[src/rtl/shape_processor_ctrl_bank.sv]
// Multi-channel CTRL register bank for the shape processor family.
// Each channel holds SHAPE/OPERATION, a sticky ILLEGAL flag and a saturating
// error counter. There is an optional shadow copy that a COMMIT write transfers
// to the active copy.
module shape_processor_ctrl_bank #(
    parameter int unsigned NUM_CHANNELS = 4,
    parameter bit          SHADOWED     = 1'b0,
    parameter int unsigned ERR_CNT_W    = 8,
    parameter int unsigned AW           = $clog2(2 * NUM_CHANNELS + 1)
) (
    input  logic                      clk,
    input  logic                      rst,
    input  logic                      write,
    input  logic [AW-1:0]             write_addr,
    input  logic [31:0]               write_data,
    input  logic                      read,
    input  logic [AW-1:0]             read_addr,
    output logic [31:0]               read_data,
    output logic                      read_valid,
    output logic                      error,
    output logic [3*NUM_CHANNELS-1:0] shape_out,
    output logic [3*NUM_CHANNELS-1:0] operation_out
);

    localparam logic [2:0]           KeepVal = 3'd7;
    localparam logic [ERR_CNT_W-1:0] CntMax  = '1;

    logic [2:0]           act_shape_q [NUM_CHANNELS];
    logic [2:0]           act_shape_d [NUM_CHANNELS];
    logic [2:0]           act_op_q    [NUM_CHANNELS];
    logic [2:0]           act_op_d    [NUM_CHANNELS];
    logic [2:0]           shd_shape_q [NUM_CHANNELS];
    logic [2:0]           shd_shape_d [NUM_CHANNELS];
    logic [2:0]           shd_op_q    [NUM_CHANNELS];
    logic [2:0]           shd_op_d    [NUM_CHANNELS];
    logic [ERR_CNT_W-1:0] cnt_q       [NUM_CHANNELS];
    logic [ERR_CNT_W-1:0] cnt_d       [NUM_CHANNELS];
    logic [NUM_CHANNELS-1:0] illegal_q, illegal_d;
    logic [31:0] read_data_q, read_data_d;
    logic        read_valid_q, read_valid_d;
    logic        error_q, error_d;

    logic [2:0]  wr_shape, wr_op, tgt_shape, tgt_op, res_shape, res_op;
    logic        wr_reserved;
    logic [31:0] rd_val;
    logic        unused_wdata;

    assign unused_wdata = ^{write_data[31:7], write_data[3]};

    function automatic logic pair_legal(logic [2:0] s, logic [2:0] o);
        case (o)
            3'd0, 3'd1: return s <= 3'd2;
            3'd2:       return s == 3'd1;
            3'd3, 3'd4: return s == 3'd2;
            default:    return 1'b0;
        endcase
    endfunction

    // Read mux and all next-state logic; reads always see pre-write state.
    always_comb begin
        act_shape_d = act_shape_q;
        act_op_d    = act_op_q;
        shd_shape_d = shd_shape_q;
        shd_op_d    = shd_op_q;
        cnt_d       = cnt_q;
        illegal_d   = illegal_q;
        error_d     = 1'b0;
        wr_shape    = write_data[2:0];
        wr_op       = write_data[6:4];
        wr_reserved = (wr_shape inside {[3'd3:3'd6]}) || (wr_op inside {3'd5, 3'd6});
        tgt_shape   = '0;
        tgt_op      = '0;
        res_shape   = '0;
        res_op      = '0;
        rd_val      = '0;

        for (int c = 0; c < NUM_CHANNELS; c++) begin
            if (read_addr == AW'(2 * c)) begin
                rd_val = {25'd0, act_op_q[c], 1'b0, act_shape_q[c]};
            end else if (read_addr == AW'(2 * c + 1)) begin
                rd_val[0] = illegal_q[c];
                rd_val[1] = SHADOWED && ((shd_shape_q[c] != act_shape_q[c]) ||
                                         (shd_op_q[c] != act_op_q[c]));
                rd_val[8 +: ERR_CNT_W] = cnt_q[c];
            end
        end
        read_valid_d = read;
        read_data_d  = read ? rd_val : read_data_q;

        if (write) begin
            if (write_addr > AW'(2 * NUM_CHANNELS)) begin
                error_d = 1'b1;
            end else if (write_addr == AW'(2 * NUM_CHANNELS)) begin
                if (SHADOWED && write_data[0]) begin
                    act_shape_d = shd_shape_q;
                    act_op_d    = shd_op_q;
                end
            end
            for (int c = 0; c < NUM_CHANNELS; c++) begin
                if (write_addr == AW'(2 * c)) begin
                    // KEEP resolves against whichever copy the write lands in.
                    tgt_shape = SHADOWED ? shd_shape_q[c] : act_shape_q[c];
                    tgt_op    = SHADOWED ? shd_op_q[c] : act_op_q[c];
                    res_shape = (wr_shape == KeepVal) ? tgt_shape : wr_shape;
                    res_op    = (wr_op == KeepVal) ? tgt_op : wr_op;
                    if (!wr_reserved && pair_legal(res_shape, res_op)) begin
                        if (SHADOWED) begin
                            shd_shape_d[c] = res_shape;
                            shd_op_d[c]    = res_op;
                        end else begin
                            act_shape_d[c] = res_shape;
                            act_op_d[c]    = res_op;
                        end
                    end else begin
                        error_d      = 1'b1;
                        illegal_d[c] = 1'b1;
                        if (cnt_q[c] != CntMax) cnt_d[c] = cnt_q[c] + 1'b1;
                    end
                end else if (write_addr == AW'(2 * c + 1) && write_data[0]) begin
                    illegal_d[c] = 1'b0;
                    cnt_d[c]     = '0;
                end
            end
        end
    end

    // State registers; synchronous reset overrides any same-cycle access.
    always_ff @(posedge clk) begin
        if (rst) begin
            for (int c = 0; c < NUM_CHANNELS; c++) begin
                act_shape_q[c] <= '0;
                act_op_q[c]    <= '0;
                shd_shape_q[c] <= '0;
                shd_op_q[c]    <= '0;
                cnt_q[c]       <= '0;
            end
            illegal_q    <= '0;
            read_data_q  <= '0;
            read_valid_q <= 1'b0;
            error_q      <= 1'b0;
        end else begin
            act_shape_q  <= act_shape_d;
            act_op_q     <= act_op_d;
            shd_shape_q  <= shd_shape_d;
            shd_op_q     <= shd_op_d;
            cnt_q        <= cnt_d;
            illegal_q    <= illegal_d;
            read_data_q  <= read_data_d;
            read_valid_q <= read_valid_d;
            error_q      <= error_d;
        end
    end

    // Pack the active registers onto the per-channel datapath outputs.
    always_comb begin
        shape_out     = '0;
        operation_out = '0;
        for (int c = 0; c < NUM_CHANNELS; c++) begin
            shape_out[3*c +: 3]     = act_shape_q[c];
            operation_out[3*c +: 3] = act_op_q[c];
        end
    end

    assign read_data  = read_data_q;
    assign read_valid = read_valid_q;
    assign error      = error_q;

endmodule

[config.mk]
export PLATFORM = ihp-sg13g2
export DESIGN_NAME = shape_processor_ctrl_bank
export DESIGN_NICKNAME = d
export VERILOG_FILES = /design/src/rtl/shape_processor_ctrl_bank.sv
export SDC_FILE = /design/constraint.sdc
export NUM_CORES = 1
export LEC_CHECK = 0
export BUFFER_PORTS_ARGS = -buffer_cell sg13g2_buf_4
export CAP_MARGIN = 20
export CORE_UTILIZATION = 48
export CTS_CLUSTER_SIZE = 8
export DETAILED_ROUTE_END_ITERATION = 10
export PLACE_DENSITY_LB_ADDON = 0.1
export SLEW_MARGIN = 5
export SYNTH_ARGS = -nofsm -noshare
export SYNTH_HDL_FRONTEND = slang
export SYNTH_SLANG_ARGS = --single-unit
[constraint.sdc]
create_clock -name clk -period 1.7 [get_ports clk]
set_clock_uncertainty 0.15 [all_clocks]
set_input_delay 0.34 -clock clk [delete_from_list [all_inputs] [get_ports clk]]
set_output_delay 0.34 -clock clk [all_outputs]
set_load 0.005 [all_outputs]
# Yosys cells after proc, flatten, opt, wreduce, memory -nomap -nowiden
# Cells that the tools add are included.
# word_totals
register_bits	78
latch_bits	0
mem_bits_rw	0
romBits	0
inputBits	44
word_cells	206
memories	0
# op_classes
addsub	4
n_mul	0
div	0
magnitude_cmp	7
eq_ne	54
n_shift	0
n_mux	78
bitwise_logic	1
n_reduce_logical	43
# op_table
operator	n
two-way mux 8 bit	24
equality test 3 x 2 -> 1 bit (second input constant)	12
adder 8 x 1 -> 8 bit (second input constant)	4
equality test 4 x 3 -> 1 bit (second input constant)	8
inequality test 8 bit (second input constant)	4
two-way mux 1 bit	31
equality test 3 x 1 -> 1 bit (second input constant)	8
equality test 3 bit (second input constant)	8
two-way mux 3 bit	8
AND reduction 3 bit	8
OR reduction 2 bit	9
equality test 4 x 2 -> 1 bit (second input constant)	4
AND reduction 4 bit	4
two-way mux 2 bit	7
less-or-equal comparator 3 x 2 -> 1 bit (second input constant)	4
logical NOT 3 bit	4
two-way mux 6 bit	2
one-hot mux 1 bit (3 select lines)	4
two-way mux 5 bit	2
nonzero test 2 bit	5
logical AND 1 bit	9
equality test 4 x 1 -> 1 bit (second input constant)	2
logical NOT 4 bit	2
inequality test 2 x 1 -> 1 bit (second input constant)	4
other kinds (7)	10

# Longest topological paths before layout
# Gate-level depths: netlist of the first run.
# logic_depth
depth_word	16
ltp_mapped	9
depth_no_buf	6

# Worst setup path after synthesis of the first run
# Ideal clock, no wire load.
# synth_path
kind	input to register
startpoint	input write_data[6]
endpoint	register cnt_q[14] (netlist name)
setup_ns	0.122
arrival_time_ns	1.353
slack_ns	0.075
stages	8
path_cell_list	buf_8 -> nand3b_1 -> and4_1 -> or3_1 -> and3_1 -> buf_2 -> nor4_1 -> mux2_1
# synth_between
elab_chain_len	10
elab_cells_between_ends	20
classes_between	8 x eq/ne; 4 x mux; 8 x reduce/logical
# synth_rtl
item	line_no	source
start: declaration	15	input logic [31:0] write_data,
equality test 3 bit	105	res_op = (wr_op == KeepVal) ? tgt_op : wr_op;
two-way mux 3 bit	105	
equality test 3 x 2 -> 1 bit (tied with other cells)	51	case (o)
OR reduction 2 bit	51	
one-hot mux 1 bit (3 select lines)	51	
two-way mux 1 bit	100	if (write_addr == AW'(2 * c)) begin
two-way mux 1 bit	90	if (write) begin
logical AND 1 bit *	106	if (!wr_reserved && pair_legal(res_shape, res_op)) begin
inequality test 2 bit (no line) *	-	
AND reduction 4 bit (no line) *	-	
end signal: assignment	146	cnt_q <= cnt_d;
end: declaration	36	logic [ERR_CNT_W-1:0] cnt_q [NUM_CHANNELS];
# Mark *: on every way between the ends. The rest lies on a longest branch, timed or not. The select of a mux whose other input is x is not followed.
# A chain may end at the register's enable or synchronous reset.

# Final worst setup path of the first run
# layout_path
startpoint	register act_op_q (netlist bit operation_out[3])
endpoint	register cnt_q[18] (netlist name)
# layout_between
elab_chain_len	9
elab_cells_between_ends	14
classes_between	5 x eq/ne; 4 x mux; 5 x reduce/logical
# layout_rtl
item	line_no	source
start: declaration	30	logic [2:0] act_op_q [NUM_CHANNELS];
start signal: assignment	143	act_op_q <= act_op_d;
two-way mux 3 bit *	105	
equality test 3 x 2 -> 1 bit (tied with other cells)	51	
OR reduction 2 bit	51	
one-hot mux 1 bit (3 select lines) *	51	
two-way mux 1 bit *	100	
two-way mux 1 bit *	90	
logical AND 1 bit *	106	
inequality test 2 bit (no line) *	-	
AND reduction 4 bit (no line) *	-	
# Marked as above.

==> reports/results.tsv, run 1 <==
stage	metric	value	unit
worst_hold_path	hold_class	in -> reg	
floorplanning	rows	36	
synth	synth_top_cell_by_area	dfrbpq_1	
cts	post-cts-setup-buffers	0	
routing	vias_per_cell	6.07	
routing	route.metal3.wl	10100	µm
cts	cts_sinks	76	
routing	route.detailed.drc	0	
sta	max-slew-margin-rel	85.8	%
critical_path	path_class	reg -> reg	
floorplanning	initial_core_util	49.7	%
sta	final_hold_viol_count	0	
critical_path	path_cells	nand3b_1 -> buf_1 -> nand4_1 -> a21o_1 -> a21o_1 -> nor3_1 -> a21o_1	
pwr	switching_power	870	µW
final_layout	syn_to_final_growth	27.6	%
critical_path	crit_family	simple AND/OR/NAND/NOR gates	
sta	hold-worst-slack	0.128	ns
floorplanning	fp.coreArea	0.0191	mm²
final_layout	final_nets	933	
critical_path	r2r-start	operation_out[3]	
final_layout	multiInputGateArea	0.00486	mm²
grt	grt_usage	10.2	%
routing	drtPass1Iterations	4	
synth	synthCells	672	
cts	clockRootBuffer	buf_8	
pwr	p_per_area	403	mW/mm²
job	drv_cap	0	
critical_path	path_buf_inv	1	
synth	synth.yosys.seq_area_share	39.3	%
cts	postCtsResizedCells	0	
status	status	complete, but fails checks	
status	violations	fanout limit	
critical_path	cp-startpoint	operation_out[3]	
sta	drv_fanout	1	
routing	drt-initial-drc-count	293	
pwr	power.share.switching	17.8	%
routing	wl_per_cell	25.5	µm
cts	cts_buffer_depth	2	
synth	ys_seq_elements	76	
synth	ys_types	38	
sta	layout_setup_ws	0.0272	ns
synth	ys_warn_count	1	
pwr	p_int	4010	µW
final_layout	final_common_cell	buf_1	
placement	place_area	0.0113	mm²
floorplanning	tap_cells	0	
sta	max_freq	598	MHz
critical_path	cp_slowest_stage_delay	0.30	ns
floorplanning	dieArea	0.0308	mm²
critical_path	endpoint_kind	register	
grt	antenna_found_initial	0	
cts	insertion_delay	0.29	ns
critical_path	cpMaxStageDelayCell	nor3_1	
cts	cts_buffers	17	
cts	h-tree-depth	4	
placement	dpl.hpwl	18000	µm
floorplanning	die_h	176	µm
sta	period_share	98.4	%
routing	ant_nets	0	
final_layout	design_area	0.0121	mm²
routing	num_vias	5405	
cts	holdBufCountCts	0	
placement	gp_congestion	0.494	
final_layout	nFillCells	1031	
sta	fin_crit	1.67	ns
sta	setup_violations	0	
pwr	vdd_drop_max	7.39	mV
synth	syn_area_per_cell	14.1	µm²
critical_path	worstPathArrival	1.71	ns
routing	dr_wl_metal4	1060	µm
final_layout	seq_area	0.00372	mm²
final_layout	antenna_cells	0	
sta	slew_viol_final	0	
final_layout	layout_common_cells	buf_1, dfrbpq_1, tiehi	
critical_path	cp.required	1.73	ns
cts	tritoncts	built	
grt	grt_max_degree	17	
routing	wl_metal2	11600	µm
critical_path	startpoint_type	register	
placement	dp_slack	-0.109	ns
synth	synth_ff_type	dfrbpq_1	
pwr	power_leakage	0.503	µW
critical_path	worst_path_most_repeated_cell	a21o_1	
worst_hold_path	min_from	write_data[4]	
synth	synth_area_leaders	dfrbpq_1, o21ai_1, a21oi_1	
synth	synth_area	0.00949	mm²
pwr	power_frac_clock	42.0	%
placement	io_buffer_count	57	
sta	worstMarginPinSlew	0.356	ns
pwr	seq_power_share	50.4	%
grt	grt_pass1_vias	5380	
final_layout	layout-drive-gt1-share	12.8	%
synth	synth_top_area_share	39.3	%
floorplanning	die_w	176	µm
grt	grt_pass1_wl	35900	µm
pwr	combPwrFrac	7.6	%
cts	clkSlewWorstSetupHoldPaths	0.03	ns
floorplanning	ios	102	
routing	drt-total-wl	22700	µm
sta	rsz0062_at_grt	no	
critical_path	cp_max_fo	5	
grt	overflow	0	
[final cells by class]
type	count	area share, %
Clock buffer	17	6.19
Sequential cell	76	30.8
Tie cell	94	5.64
Multi-Input combinational cell	483	40.2
Clock inverter	4	0.180
Timing Repair Buffer	173	15.1
Inverter	44	1.99
[worst register-to-register path: stages, from the launching register on]
cell and delay (ns):
dfrbpq_1 0.21, nand3b_1 0.13, buf_1 0.11, nand4_1 0.13, a21o_1 0.19, a21o_1 0.16, nor3_1 0.30, a21o_1 0.19
[power groups by stage]
stage | clock (µW) | sequential, µW | combinational [µW]
3_3_place_gp | 0 | 2480 | 350
6_report | 2050 | 2460 | 370
4_1_cts | 2080 | 2460 | 360
5_1_grt | 2170 | 2460 | 409
2_1_floorplan | 0 | 2480 | 229
3_5_place_dp | 0 | 2480 | 358
[flip-flops by register name, summed over array words and instances, names as in the netlist]
name / count
read_valid: 1
shape_out: 12
read_data: 14
operation_out: 12
error: 1
illegal_q: 4
cnt_q: 32
[metal layers]
layer / part of all wire [%] / GRT usage, %
Metal4: 4.6 / 0.191
Metal2: 51 / 26.0
Metal5: 0.013 / 0
Metal3: 44 / 15.6
[cell usage after synthesis, types with 15 or more instances]
cell type,instances
o21ai_1,58
nor3_1,24
buf_1,43
nand2_1,61
nor2b_1,22
nand3b_1,15
nor2_1,46
nand3_1,37
inv_1,43
mux2_1,21
a21oi_1,54
dfrbpq_1,76
and2_1,25
a22oi_1,17
[per-stage QoR]
stage,util (%),total power (µW),cells,setup TNS [ns]
after detailed placement,59.4,2840,870,-1.29
after global routing,63.5,5030,891,0
after global placement,59.4,2830,870,-0.591
after CTS,63.5,4900,891,0
final,63.5,4880,891,0
after floorplan,-,2710,764,0
[kinds of logic (layout without fill, tap and decap cells)]
group | after synthesis | after routing | synth area share, %
other | 2 | 94 | 0.153
and+or+nand+nor | 302 | 302 | 30.0
buffers and inverters | 111 | 238 | 9.32
muxes | 23 | 23 | 4.44
AOI/OAI and AO/OA | 158 | 158 | 16.8
DFF | 76 | 76 | 39.3
[worst paths after layout]
check                                   endpoint  slack, ns  cells after the start
worst max-delay path                   cnt_q[18]       0.03                      7
worst min-delay path            operation_out[0]       0.13                      3
worst max register to register         cnt_q[18]       0.03                      7
worst min register to register      illegal_q[2]       0.14                      2
Power figures use the tool's default switching activity.
==> run 2: changes to the inputs <==
--- a/config.mk
+++ b/config.mk
@@ -7,10 +7,11 @@
 export LEC_CHECK = 0
 export BUFFER_PORTS_ARGS = -buffer_cell sg13g2_buf_4
 export CAP_MARGIN = 20
-export CORE_UTILIZATION = 48
+export CORE_UTILIZATION = 35
 export CTS_CLUSTER_SIZE = 8
 export DETAILED_ROUTE_END_ITERATION = 10
 export PLACE_DENSITY_LB_ADDON = 0.1
+export RECOVER_POWER = 25
 export SLEW_MARGIN = 5
 export SYNTH_ARGS = -nofsm -noshare
 export SYNTH_HDL_FRONTEND = slang
==> run 2 against run 1 <==
The flow still finishes with violations (fanout limit). First-iteration DRC count is 11% higher. Routed wire length rose by 4.0%. Hold slack better by 0.0037 ns. Via count down 2.7%. Critical endpoint is now operation_out[8]. Largest cell class unchanged.
==> reports/results.tsv, run 2 (synthesis gave the netlist of run 1 again) <==
stage	metric	value	unit	change
sta	rsz0062_at_grt	no		
final_layout	final_nets	934		+0.11%
floorplanning	tap_cells	0		unchanged
cts	post-cts-setup-buffers	0		unchanged
routing	wl_per_cell	26.5	µm	+3.9%
routing	route.metal3.wl	10700	µm	+6.2%
final_layout	final_common_cell	buf_1		
cts	cts_buffer_depth	2		unchanged
floorplanning	fp.coreArea	0.0267	mm²	+40%
sta	worstMarginPinSlew	0.272	ns	-0.0844 ns
final_layout	syn_to_final_growth	28.2	%	
sta	final_hold_viol_count	0		unchanged
sta	hold-worst-slack	0.131	ns	+0.00373 ns
pwr	vdd_drop_max	9.52	mV	+29%
worst_hold_path	hold_class	in -> reg		
sta	period_share	91.4	%	-7.0 points
routing	ant_nets	0		unchanged
cts	cts_buffers	17		unchanged
status	violations	fanout limit		
pwr	p_per_area	400	mW/mm²	-0.67%
routing	num_vias	5260		-2.7%
sta	drv_fanout	1		unchanged
floorplanning	dieArea	0.0399	mm²	+29%
grt	grt_max_degree	17		unchanged
placement	gp_congestion	0.507		+2.6%
final_layout	layout_common_cells	buf_1, dfrbpq_1, tiehi		
final_layout	design_area	0.0122	mm²	+0.45%
critical_path	path_buf_inv	1		unchanged
critical_path	path_cells	nand3b_1 -> buf_1 -> a221oi_1 -> or2_1 -> nand4_1 -> nor2_1 -> mux2_1		
critical_path	cpMaxStageDelayCell	dfrbpq_1		
cts	cts_sinks	76		unchanged
cts	holdBufCountCts	0		unchanged
final_layout	largest_reg_flops	32		unchanged
floorplanning	initial_core_util	35.6	%	-14 points
critical_path	path_class	reg -> reg		
status	status	complete, but fails checks		
pwr	total_power	4870	µW	-0.23%
cts	clkSlewWorstSetupHoldPaths	0.03	ns	about the same
critical_path	crit_family	simple AND/OR/NAND/NOR gates		
final_layout	layout-drive-gt1-share	10.1	%	-2.7 points
critical_path	cp.required	1.73	ns	about the same
grt	overflow	0		unchanged
cts	tritoncts	built		
floorplanning	die_w	200	µm	+14%
routing	drt-initial-drc-count	324		+11%
grt	grt_pass1_wl	36400	µm	+1.3%
sta	slew_viol_final	0		unchanged
cts	h-tree-depth	4		unchanged
grt	antenna_found_initial	0		unchanged
critical_path	cp_max_fo	4		-1
sta	max_freq	644	MHz	+7.7%
cts	clockRootBuffer	buf_8		
sta	fin_crit	1.55	ns	-0.119 ns
critical_path	cp_slowest_stage_delay	0.20	ns	-0.10 ns
sta	setup_violations	0		unchanged
sta	max-slew-margin-rel	89.2	%	+3.4 points
critical_path	worstPathArrival	1.59	ns	-0.12 ns
cts	insertion_delay	0.30	ns	about the same
cts	postCtsResizedCells	0		unchanged
final_layout	top_register	cnt_q		
grt	grt_pass1_vias	5407		+0.50%
routing	dr_wl_metal4	519	µm	-51%
routing	wl_metal2	12400	µm	+7.1%
placement	io_buffer_count	57		unchanged
placement	place_area	0.0114	mm²	+0.54%
pwr	power_leakage	0.959	µW	+91%
floorplanning	die_h	200	µm	+14%
placement	dpl.hpwl	19300	µm	+7.4%
final_layout	antenna_cells	0		unchanged
critical_path	endpoint_kind	register		
routing	top_layer	Metal4		
routing	route.detailed.drc	0		unchanged
job	drv_cap	0		unchanged
critical_path	startpoint_type	register		
floorplanning	rows	43		+19%
routing	drt-total-wl	23600	µm	+4.0%
routing	drtPass1Iterations	4		unchanged
routing	vias_per_cell	5.90		-2.8%
floorplanning	ios	102		unchanged
grt	grt_usage	8.09	%	-2.1 points
sta	final.setup.tns	0	ns	unchanged
## run 2: changes by cell type in the layout (fill, tap and decap cells not counted), sizes merged
cell / change
buf: -26
dlygate4sd2: +27
## run 2: path summary, 6_finish.rpt
check	from	to	slack, ns	cells after the start
max	operation_out[6]	operation_out[8]	0.15	7
max reg2reg	operation_out[6]	operation_out[8]	0.15	7
min	write_data[4]	operation_out[6]	0.13	3
min reg2reg	illegal_q[3]	illegal_q[3]	0.14	2
## run 2: final cells by class
type | count | area (µm²)
Fill cell | 1675 | 14500
Multi-Input combinational cell | 483 | 4870
Sequential cell | 76 | 3720
Timing Repair Buffer | 174 | 1870
Clock buffer | 17 | 749
Tie cell | 94 | 682
Inverter | 44 | 241
Clock inverter | 4 | 21.8
## run 2: stage by stage
stage	util [%]	std cells	worst slack [ns]
after floorplan	-	764	0.0752
after global placement	42.7	871	-0.176
after detailed placement	42.7	871	-0.174
after CTS	45.6	892	0.0674
after global routing	45.6	892	0.0235
final	45.6	892	0.146
## run 2: per-layer routing
metal,vias to the layer above,GRT usage (%)
Metal3,113,13.2
Metal1,2731,-
Metal5,-,0
Metal4,0,0.0111
Metal2,2416,19.9
## run 2: worst reg2reg max path, stage by stage, from the launching register on
cell      delay (ns)
dfrbpq_1        0.20
nand3b_1        0.15
buf_1           0.10
a221oi_1        0.16
or2_1           0.14
nand4_1         0.13
nor2_1          0.20
mux2_1          0.20
## run 2: power breakdown
group	internal, µW	total [µW]	switching (µW)
registers	2450	2460	10.3
clock network	1410	2030	618
logic	148	374	226
total	4010	4870	854
==> run 3: changes to the inputs <==
--- a/config.mk
+++ b/config.mk
@@ -7,7 +7,7 @@
 export LEC_CHECK = 0
 export BUFFER_PORTS_ARGS = -buffer_cell sg13g2_buf_4
 export CAP_MARGIN = 20
-export CORE_UTILIZATION = 35
+export CORE_UTILIZATION = 39
 export CTS_CLUSTER_SIZE = 8
 export DETAILED_ROUTE_END_ITERATION = 10
 export PLACE_DENSITY_LB_ADDON = 0.1
==> run 3 against run 2 <==
The flow still finishes with violations (fanout limit). Die area fell by 8.5%. Register-to-register slack got worse by 0.02 ns. Setup slack got worse by 0.022 ns. First-iteration DRC count rose by 5.9%. Sequential share of layout area barely moved. Critical path depth did not move. Sequential power barely moved. Global-route usage rose by 0.46 points. Clock-buffer cell count did not move. Non-clock buffer count rose by 8. Critical path type unchanged. Largest power group unchanged.
==> reports/results.tsv, run 3 (synthesis gave the netlist of run 1 again) <==
stage	metric	value	unit	change
grt	overflow	0		unchanged
routing	dr_wl_metal4	875	µm	+69%
floorplanning	die_w	191	µm	-4.3%
cts	holdBufCountCts	0		unchanged
sta	max_freq	634	MHz	-1.4%
final_layout	layout-drive-gt1-share	9.56	%	-0.53 points
routing	num_vias	5356		+1.8%
final_layout	syn_to_final_growth	28.1	%	about the same
critical_path	worst_path_most_repeated_cell	o21ai_1		
status	status	complete, but fails checks		
routing	route.metal3.wl	10200	µm	-4.9%
cts	h-tree-depth	4		unchanged
cts	insertion_delay	0.31	ns	about the same
floorplanning	tap_cells	0		unchanged
sta	period_share	92.7	%	+1.3 points
routing	drt-initial-drc-count	343		+5.9%
floorplanning	rows	40		-7.0%
critical_path	worstPathArrival	1.60	ns	about the same
final_layout	fin_util	51.7	%	+6.1 points
critical_path	cp_slowest_stage_delay	0.21	ns	about the same
critical_path	path_cells	nand3b_1 -> a221oi_1 -> o21ai_1 -> o21ai_1 -> buf_2 -> mux2_1 -> a21oi_1		
worst_hold_path	hold_class	reg -> reg		
floorplanning	fp.coreArea	0.0235	mm²	-12%
routing	route.detailed.drc	0		unchanged
status	violations	fanout limit		
routing	drt-total-wl	22800	µm	-3.4%
final_layout	multiInputGateArea	0.00487	mm²	unchanged
grt	grt_pass1_wl	35500	µm	-2.5%
floorplanning	initial_core_util	40.3	%	+4.8 points
floorplanning	ios	102		unchanged
final_layout	seq_area	0.00372	mm²	unchanged
routing	vias_per_cell	5.95		+0.92%
pwr	power_leakage	0.771	µW	-20%
pwr	total_power	4870	µW	+0.14%
final_layout	final_nets	942		+0.86%
cts	cts_buffers	17		unchanged
final_layout	final_common_cell	buf_1		
sta	final.setup.tns	0	ns	unchanged
cts	tritoncts	built		
routing	wl_metal2	11700	µm	-5.3%
critical_path	cp.required	1.73	ns	about the same
critical_path	startpoint_type	register		
final_layout	top_register	cnt_q		
placement	io_buffer_count	57		unchanged
cts	clkSlewWorstSetupHoldPaths	0.03	ns	about the same
routing	drtPass1Iterations	4		unchanged
placement	dpl.hpwl	18500	µm	-4.2%
sta	worstMarginPinSlew	0.289	ns	+0.0176 ns
pwr	vdd_drop_max	7.06	mV	-26%
grt	antenna_found_initial	0		unchanged
routing	wl_per_cell	25.3	µm	-4.3%
cts	cts_sinks	76		unchanged
routing	ant_nets	0		unchanged
cts	cts_buffer_depth	2		unchanged
sta	max-slew-margin-rel	88.5	%	-0.70 points
final_layout	antenna_cells	0		unchanged
grt	grt_max_degree	17		unchanged
sta	final_hold_viol_count	0		unchanged
sta	drv_fanout	1		unchanged
critical_path	cpMaxStageDelayCell	a221oi_1		
sta	slew_viol_final	0		unchanged
grt	grt_pass1_vias	5302		-1.9%
sta	fin_crit	1.58	ns	+0.0225 ns
final_layout	nFillCells	1373		-18%
floorplanning	die_h	191	µm	-4.3%
sta	setup_violations	0		unchanged
floorplanning	dieArea	0.0365	mm²	-8.5%
final_layout	largest_reg_flops	32		unchanged
pwr	p_per_area	401	mW/mm²	+0.23%
critical_path	endpoint_kind	register		
job	drv_cap	0		unchanged
critical_path	cp_max_fo	6		+2
placement	gp_congestion	0.511		+0.81%
sta	rsz0062_at_grt	no		
cts	clockRootBuffer	buf_8		
critical_path	path_class	reg -> reg		
final_layout	layout_common_cells	buf_1, dfrbpq_1, tiehi		
grt	grt_usage	8.56	%	+0.46 points
==> run 3: final cells by class <==
type,count,share of cell area [%]
inverters,44,1.99
clock buffers,17,6.17
multi-input cells,483,40.1
clock inverters,4,0.179
repair buffers,182,15.3
tie cells,94,5.62
flip-flops and latches,76,30.6
==> run 3: power breakdown <==
group	switching (µW)	internal, µW	total (µW)
clock	627	1410	2040
sequential	11.0	2450	2460
combinational	227	144	371
==> run 3: timing repair <==
item                       CTS  global route
gates resized for setup      0             1
setup buffers                0             4
setup endpoints to repair    0             6
==> run 3: through the flow <==
stage / instance area, µm² / instances / hold WS (ns) / setup slack [ns]
floorplan: 10200 / 764 / 0.111 / 0.0752
global placement: 11400 / 875 / 0.126 / -0.155
CTS: 12100 / 896 / 0.121 / 0.0585
finish: 12100 / 900 / 0.131 / 0.124
detailed placement: 11400 / 875 / 0.125 / -0.163
global route: 12100 / 900 / 0.126 / 0.00494
==> run 3: layer usage <==
metal	up-vias	global-route usage (%)	part of all wire [%]
Metal5	-	0	0
Metal4	2	0.0978	3.8
Metal2	2440	21.6	51
Metal3	160	13.4	45
Metal1	2754	-	-
==> run 3: path summary, 6_finish.rpt <==
kind                    start           end  slack, ns  cells after the start
min reg2reg      illegal_q[2]  illegal_q[2]       0.13                      2
min              illegal_q[2]  illegal_q[2]       0.13                      2
max reg2reg  operation_out[0]     cnt_q[24]       0.12                      7
max          operation_out[0]     cnt_q[24]       0.12                      7
==> run 3: critical path, delay by kind of cell (launching register included) <==
family                 cells  cell delay (ns)
AO/OA/AOI/OAI              4             0.60
flip-flops                 1             0.20
AND/OR/NAND/NOR            1             0.18
multiplexers               1             0.18
buffers and inverters      1             0.15
